File: src/rtl/stream_fifo.sv
// -----------------------------------------------------------------------------
// stream_fifo
// Parametrised synchronous elastic buffer with valid/ready handshakes on both
// sides and first-word-fall-through reads, so all 2**DEPTH_LOG entries are
// usable. Occupancy is tracked in a dedicated counter; full/empty and the
// almost thresholds are all derived from that counter.
//
// Ports
//   clk           clock, rising edge
//   xrst          asynchronous active-low reset
//   clr           synchronous flush (pointers, count, sticky flags)
//   in_valid      producer has a word
//   in_ready      FIFO can accept a word (not full)
//   in_data       write data
//   out_valid     head word available (not empty)
//   out_ready     consumer takes the head word (level, or rising edge when
//                 RD_EDGE=1)
//   out_data      head word, combinational from storage at the read pointer
//   count         occupancy 0..DEPTH
//   almost_full   count >= AFULL_TH
//   almost_empty  count <= AEMPTY_TH
//   overflow      sticky: in_valid seen while full
//   underflow     sticky: read request seen while empty
//   probe_addr    debug read address (raw memory index)
//   probe_data    memory word at probe_addr, no side effects
// -----------------------------------------------------------------------------
module stream_fifo #(
    parameter int DWIDTH    = 32,
    parameter int DEPTH_LOG = 4,
    parameter int AFULL_TH  = (2 ** DEPTH_LOG) - 2,
    parameter int AEMPTY_TH = 2,
    parameter int RD_EDGE   = 0
) (
    input  logic                 clk,
    input  logic                 xrst,
    input  logic                 clr,
    input  logic                 in_valid,
    output logic                 in_ready,
    input  logic [DWIDTH-1:0]    in_data,
    output logic                 out_valid,
    input  logic                 out_ready,
    output logic [DWIDTH-1:0]    out_data,
    output logic [DEPTH_LOG:0]   count,
    output logic                 almost_full,
    output logic                 almost_empty,
    output logic                 overflow,
    output logic                 underflow,
    input  logic [DEPTH_LOG-1:0] probe_addr,
    output logic [DWIDTH-1:0]    probe_data
);

    localparam int DEPTH = 2 ** DEPTH_LOG;
    localparam logic [DEPTH_LOG:0] LP_DEPTH    = (DEPTH_LOG + 1)'(DEPTH);
    localparam logic [DEPTH_LOG:0] LP_AFULL_TH = (DEPTH_LOG + 1)'(AFULL_TH);
    localparam logic [DEPTH_LOG:0] LP_AEMPT_TH = (DEPTH_LOG + 1)'(AEMPTY_TH);
    localparam logic               LP_LEVEL    = (RD_EDGE == 0);

    // Storage is never reset; it starts at zero in simulation only.
    logic [DWIDTH-1:0]    r_mem [DEPTH] = '{default: '0};

    logic [DEPTH_LOG-1:0] r_wptr;
    logic [DEPTH_LOG-1:0] r_rptr;
    logic [DEPTH_LOG:0]   r_count;
    logic                 r_out_ready_q;
    logic                 r_overflow;
    logic                 r_underflow;

    logic                 w_full;
    logic                 w_empty;
    logic                 w_rd_req;
    logic                 w_push;
    logic                 w_pop;

    assign w_full  = (r_count == LP_DEPTH);
    assign w_empty = (r_count == '0);

    // In legacy mode only the rising edge of out_ready counts as a request.
    assign w_rd_req = out_ready & (LP_LEVEL | ~r_out_ready_q);

    // A flush cycle swallows any transfer presented with it.
    assign w_push = in_valid & ~w_full & ~clr;
    assign w_pop  = w_rd_req & ~w_empty & ~clr;

    always_ff @(posedge clk or negedge xrst) begin
        if (!xrst) begin
            r_wptr        <= '0;
            r_rptr        <= '0;
            r_count       <= '0;
            r_out_ready_q <= 1'b0;
            r_overflow    <= 1'b0;
            r_underflow   <= 1'b0;
        end else if (clr) begin
            r_wptr        <= '0;
            r_rptr        <= '0;
            r_count       <= '0;
            r_out_ready_q <= 1'b0;
            r_overflow    <= 1'b0;
            r_underflow   <= 1'b0;
        end else begin
            r_out_ready_q <= out_ready;
            if (w_push) begin
                r_wptr <= r_wptr + 1'b1;
            end
            if (w_pop) begin
                r_rptr <= r_rptr + 1'b1;
            end
            if (w_push && !w_pop) begin
                r_count <= r_count + 1'b1;
            end else if (w_pop && !w_push) begin
                r_count <= r_count - 1'b1;
            end
            if (in_valid && w_full) begin
                r_overflow <= 1'b1;
            end
            if (w_rd_req && w_empty) begin
                r_underflow <= 1'b1;
            end
        end
    end

    always_ff @(posedge clk) begin
        if (w_push) begin
            r_mem[r_wptr] <= in_data;
        end
    end

    assign in_ready     = ~w_full;
    assign out_valid    = ~w_empty;
    assign out_data     = r_mem[r_rptr];
    assign count        = r_count;
    assign almost_full  = (r_count >= LP_AFULL_TH);
    assign almost_empty = (r_count <= LP_AEMPT_TH);
    assign overflow     = r_overflow;
    assign underflow    = r_underflow;
    assign probe_data   = r_mem[probe_addr];

endmodule
File: config.mk
export PLATFORM = ihp-sg13g2
export DESIGN_NAME = stream_fifo
export DESIGN_NICKNAME = d
export VERILOG_FILES = /design/src/rtl/stream_fifo.sv
export SDC_FILE = /design/constraint.sdc
export NUM_CORES = 1
export LEC_CHECK = 0
export BUFFER_PORTS_ARGS = -buffer_cell sg13g2_buf_4
export CORE_MARGIN = 24
export CORE_UTILIZATION = 50
export CTS_BUF_LIST = sg13g2_buf_16
export DETAILED_ROUTE_END_ITERATION = 10
export GPL_TIMING_DRIVEN = 0
export MAX_ROUTING_LAYER = Metal4
export PLACE_DENSITY = 0.76
export SLEW_MARGIN = 10
export SYNTH_ARGS = -nofsm -noshare
export SYNTH_HDL_FRONTEND = slang
export SYNTH_SLANG_ARGS = --single-unit
File: constraint.sdc
create_clock -name clk -period 3.8 [get_ports clk]
set_input_delay 0.57 -clock clk [delete_from_list [all_inputs] [get_ports clk]]
set_output_delay 0.57 -clock clk [all_outputs]
set_load 0.03 [all_outputs]
==> summary.md <==
| Metric | Value |
|---|---|
| Outcome | `finished, violations left` |
| Violated checks | `fanout limit` |
| Count leader, synth | `dfrbpq_1` |
| GRT Overall Usage | `0.167` |
| Max-fanout violation count | `1` |
| Fin. max-slew vios | `0` |
| Cell Rows | `85` |
| Post-synthesis sequential area ratio | `0.490` |
| Synth top cells by count | `527 x dfrbpq_1, 509 x mux2_1, 311 x mux4_1, 92 x buf_1, 52 x buf_2` |
| Nets | `about 2,600` |
| Finish-stage setup viols | `0` |
| DRT iter0 DRCs | `between 1,000 and 1,500` |
| CP delay by family, top | `buffers and inverters` |
| Post-Place Cell Area | `~0.059 sq mm` |
| Switching share of power | `0.205` |
| Total net switching power | `around 0.0036 W` |
| WP buf/inv | `10` |
| Slowest cell delay on critical path | `~0.32 ns` |
| Die Y | `373 microns` |
| Largest cells by area after synthesis | `dfrbpq_1 49%, mux4_1 23%, mux2_1 18%` |
| Rel. slew slack | `0.708` |
| Placer Congestion | `~0.57` |
| Wirelength per Cell | `50.4 microns` |
| Synth unique cells | `39` |
| DR DRC count | `0` |
| Syn Inst Count | `around 1,700` |
| Num CTS Buffers | `83` |
| CP most frequent cell | `buf_4` |
| Worst IR Drop VDD | `between 5 and 6 mV` |
| Least-Margin Pin Slew | `0.733 ns` |
| Crit path DAT | `2.89 ns` |
| Htree depth | `4` |
| Share of post-route cells with drive strength above 1 | `0.133` |
| Clk network pwr share | `0.312` |
| Latest clock arrival within the worst-skew pair | `0.35 ns` |
| Reg power frac | `0.472` |
| CP Data Required Time | `3.23 ns` |
| Synth top area share | `0.490` |
| Post-Syn Area | `0.0527 sq mm` |
| Post-CTS sizing | `0` |
| Cell Chain, Critical Path | `buf_1 > buf_4 > buf_1 > buf_4 > buf_2 > buf_4 > buf_1 > buf_4 > buf_1 > mux4_1 > buf_4` |
| Critical Path End Type | `output port` |
| Core area | `0.104 sq mm` |
| Min Tclk post-route | `roughly 3.5 ns` |
| Synth warn | `1` |
| Die area | `0.139 sq mm` |
| Initial Util | `0.505` |
| Final ANT Viol Nets | `0` |
| DRT Pass-1 Iters | `5` |
| Post-synth top area cell | `dfrbpq_1` |
| Int Pwr | `0.0141 W` |
| Layout area overhead | `19.7%` |
| Vias in the first global route | `19,300` |
| Cell Pwr Density | `280 mW/mm^2` |
| Hold buffer count at CTS | `0` |
| Layout fillers | `4,707` |
| Max Root-Sink Buffers | `3` |
| Multi-input gate area | `0.0227 sq mm` |
| Total Wirelength | `130,000 microns` |
| WS Path Type | `reg -> out` |
| Fin Hold WS | `a little under 0.3 ns` |
| Postcts setup bufs | `0` |
| Via density | `7.17` |
| Final hold violation count | `0` |
| Comb power frac | `0.216` |
| Tap cells | `0` |
| Clock Tree Root | `buf_16` |
| CP max stage cell | `buf_1` |
| Setup TNS Final | `0 ns` |
| Yosys reg bits | `~530` |
| RSZ-0062 raised after global routing | `no` |
| Total congestion overflow | `0` |
| Syn Area/Cell | `approximately 30 sq um` |
| Top achievable clock speed | `289 MHz` |
| Port Buf Inserts | `76` |
| Initial antenna violation count | `1` |
| DPL Wire Length | `between 90,000 and 100,000 microns` |
| Finished Cell Area | `approximately 0.063 sq mm` |
| Diodes inserted | `0` |
| Worst Hold Class | `reg -> reg` |
| Register area | `0.0258 sq mm` |
| Via count | `roughly 18,000` |
| CTS tree | `built` |
| I/O pin count | `116` |
| Fin util | `0.605` |
| Tcrit/Tclk final | `0.910` |
| Clk_skew | `0.0134 ns` |
| First-pass GRT wire length | `182,000 microns` |
| Top FF cell, synth | `dfrbpq_1` |
| Leakage power | `3100 nW` |
| Pin count of the biggest net entering global routing | `17` |
| Die Wd | `373 microns` |
| Critical path fanouts, max | `8` |
| Max Cap Violations | `0` |
| Critical Path Start Type | `flop` |
| CTS Sinks | `527` |
| Clock Pin Slew Worst Setup and Hold Paths | `0.03 ns` |
layer usage:
| layer | vias to the layer above | global-route usage | routed length, microns |
|---|---|---|---|
| Metal1 | 8667 | - | - |
| Metal4 | 0 | 0.00487 | 4790 |
| Metal3 | 502 | 0.194 | 58000 |
| Metal2 | 9303 | 0.296 | 67200 |
| Metal5 | - | - | 0 |
worst register-to-register path: stages (launching register included):
cell and delay [ns]:
dfrbpq_1 0.21, buf_16 0.09, buf_1 0.14, or4_1 0.26, buf_8 0.10, o21ai_1 0.13
buf_8 0.11, buf_1 0.18, or3_2 0.18, buf_16 0.09, buf_16 0.08, buf_1 0.38
mux2_1 0.26
registers in the layout, indices dropped and copies added, names as in the netlist:
name	cells
r_rptr	4
r_wptr	4
r_mem	512
count	5
underflow	1
overflow	1
power groups by stage:
stage               Clock [W]  Sequential [W]  Combinational [W]
finish                0.00551         0.00834            0.00382
global route          0.00571         0.00837            0.00396
CTS                   0.00550         0.00833            0.00379
detailed placement          0         0.00839            0.00378
global placement            0         0.00837            0.00363
floorplan                   0         0.00833            0.00273
cell type report:
type	instances	share of cell area
buffer	228	0.0637
multi-input combinational	963	0.361
clock buffer	97	0.0698
inverter	12	0.00121
clock inverter	1	0.0000863
sequential	527	0.409
tie	512	0.0589
timing repair buffer	238	0.0362
worst paths after layout:
| check | startpoint | to | slack [ns] | cells after the start |
|---|---|---|---|---|
| worst min-delay path | underflow | underflow | 0.30 | 2 |
| worst max-delay path | r_rptr[2] | out_data[29] | 0.34 | 11 |
| max in group asynchronous | xrst | count[1] | 2.68 | 4 |
| min in group asynchronous | xrst | r_rptr[0] | 0.66 | 2 |
| worst max register to register | count[0] | r_mem[13][10] | 1.49 | 12 |
| worst min register to register | underflow | underflow | 0.30 | 2 |
per-stage QoR:
stage	setup WS [ns]	std cells	total power [W]
2_1_floorplan	1.67	2242	0.0111
3_3_place_gp	1.14	2318	0.0120
3_5_place_dp	0.488	2480	0.0122
4_1_cts	0.125	2578	0.0176
5_1_grt	0.146	2578	0.0180
6_report	0.341	2578	0.0177
placed cells by master (no fill, tap or decap), types with 11 or more instances in the layout:
cell type	instances
a21oi_1	15
buf_1	253
buf_16	142
buf_2	53
buf_4	85
buf_8	30
dfrbpq_1	527
inv_1	11
mux2_1	509
mux2_2	19
mux4_1	311
nor2_1	15
o21ai_1	15
tiehi	512
logic make-up after synthesis:
kind of cell | count (synthesis) | share of synthesized area
other | 1 | 0.000138
AND/OR/NAND/NOR | 80 | 0.0155
XOR/XNOR | 3 | 0.000827
flip-flops | 527 | 0.490
buffers and inverters | 240 | 0.0778
multiplexers | 839 | 0.408
AO/OA/AOI/OAI | 41 | 0.00799
No activity file was read; power rests on OpenSTA's default activity.
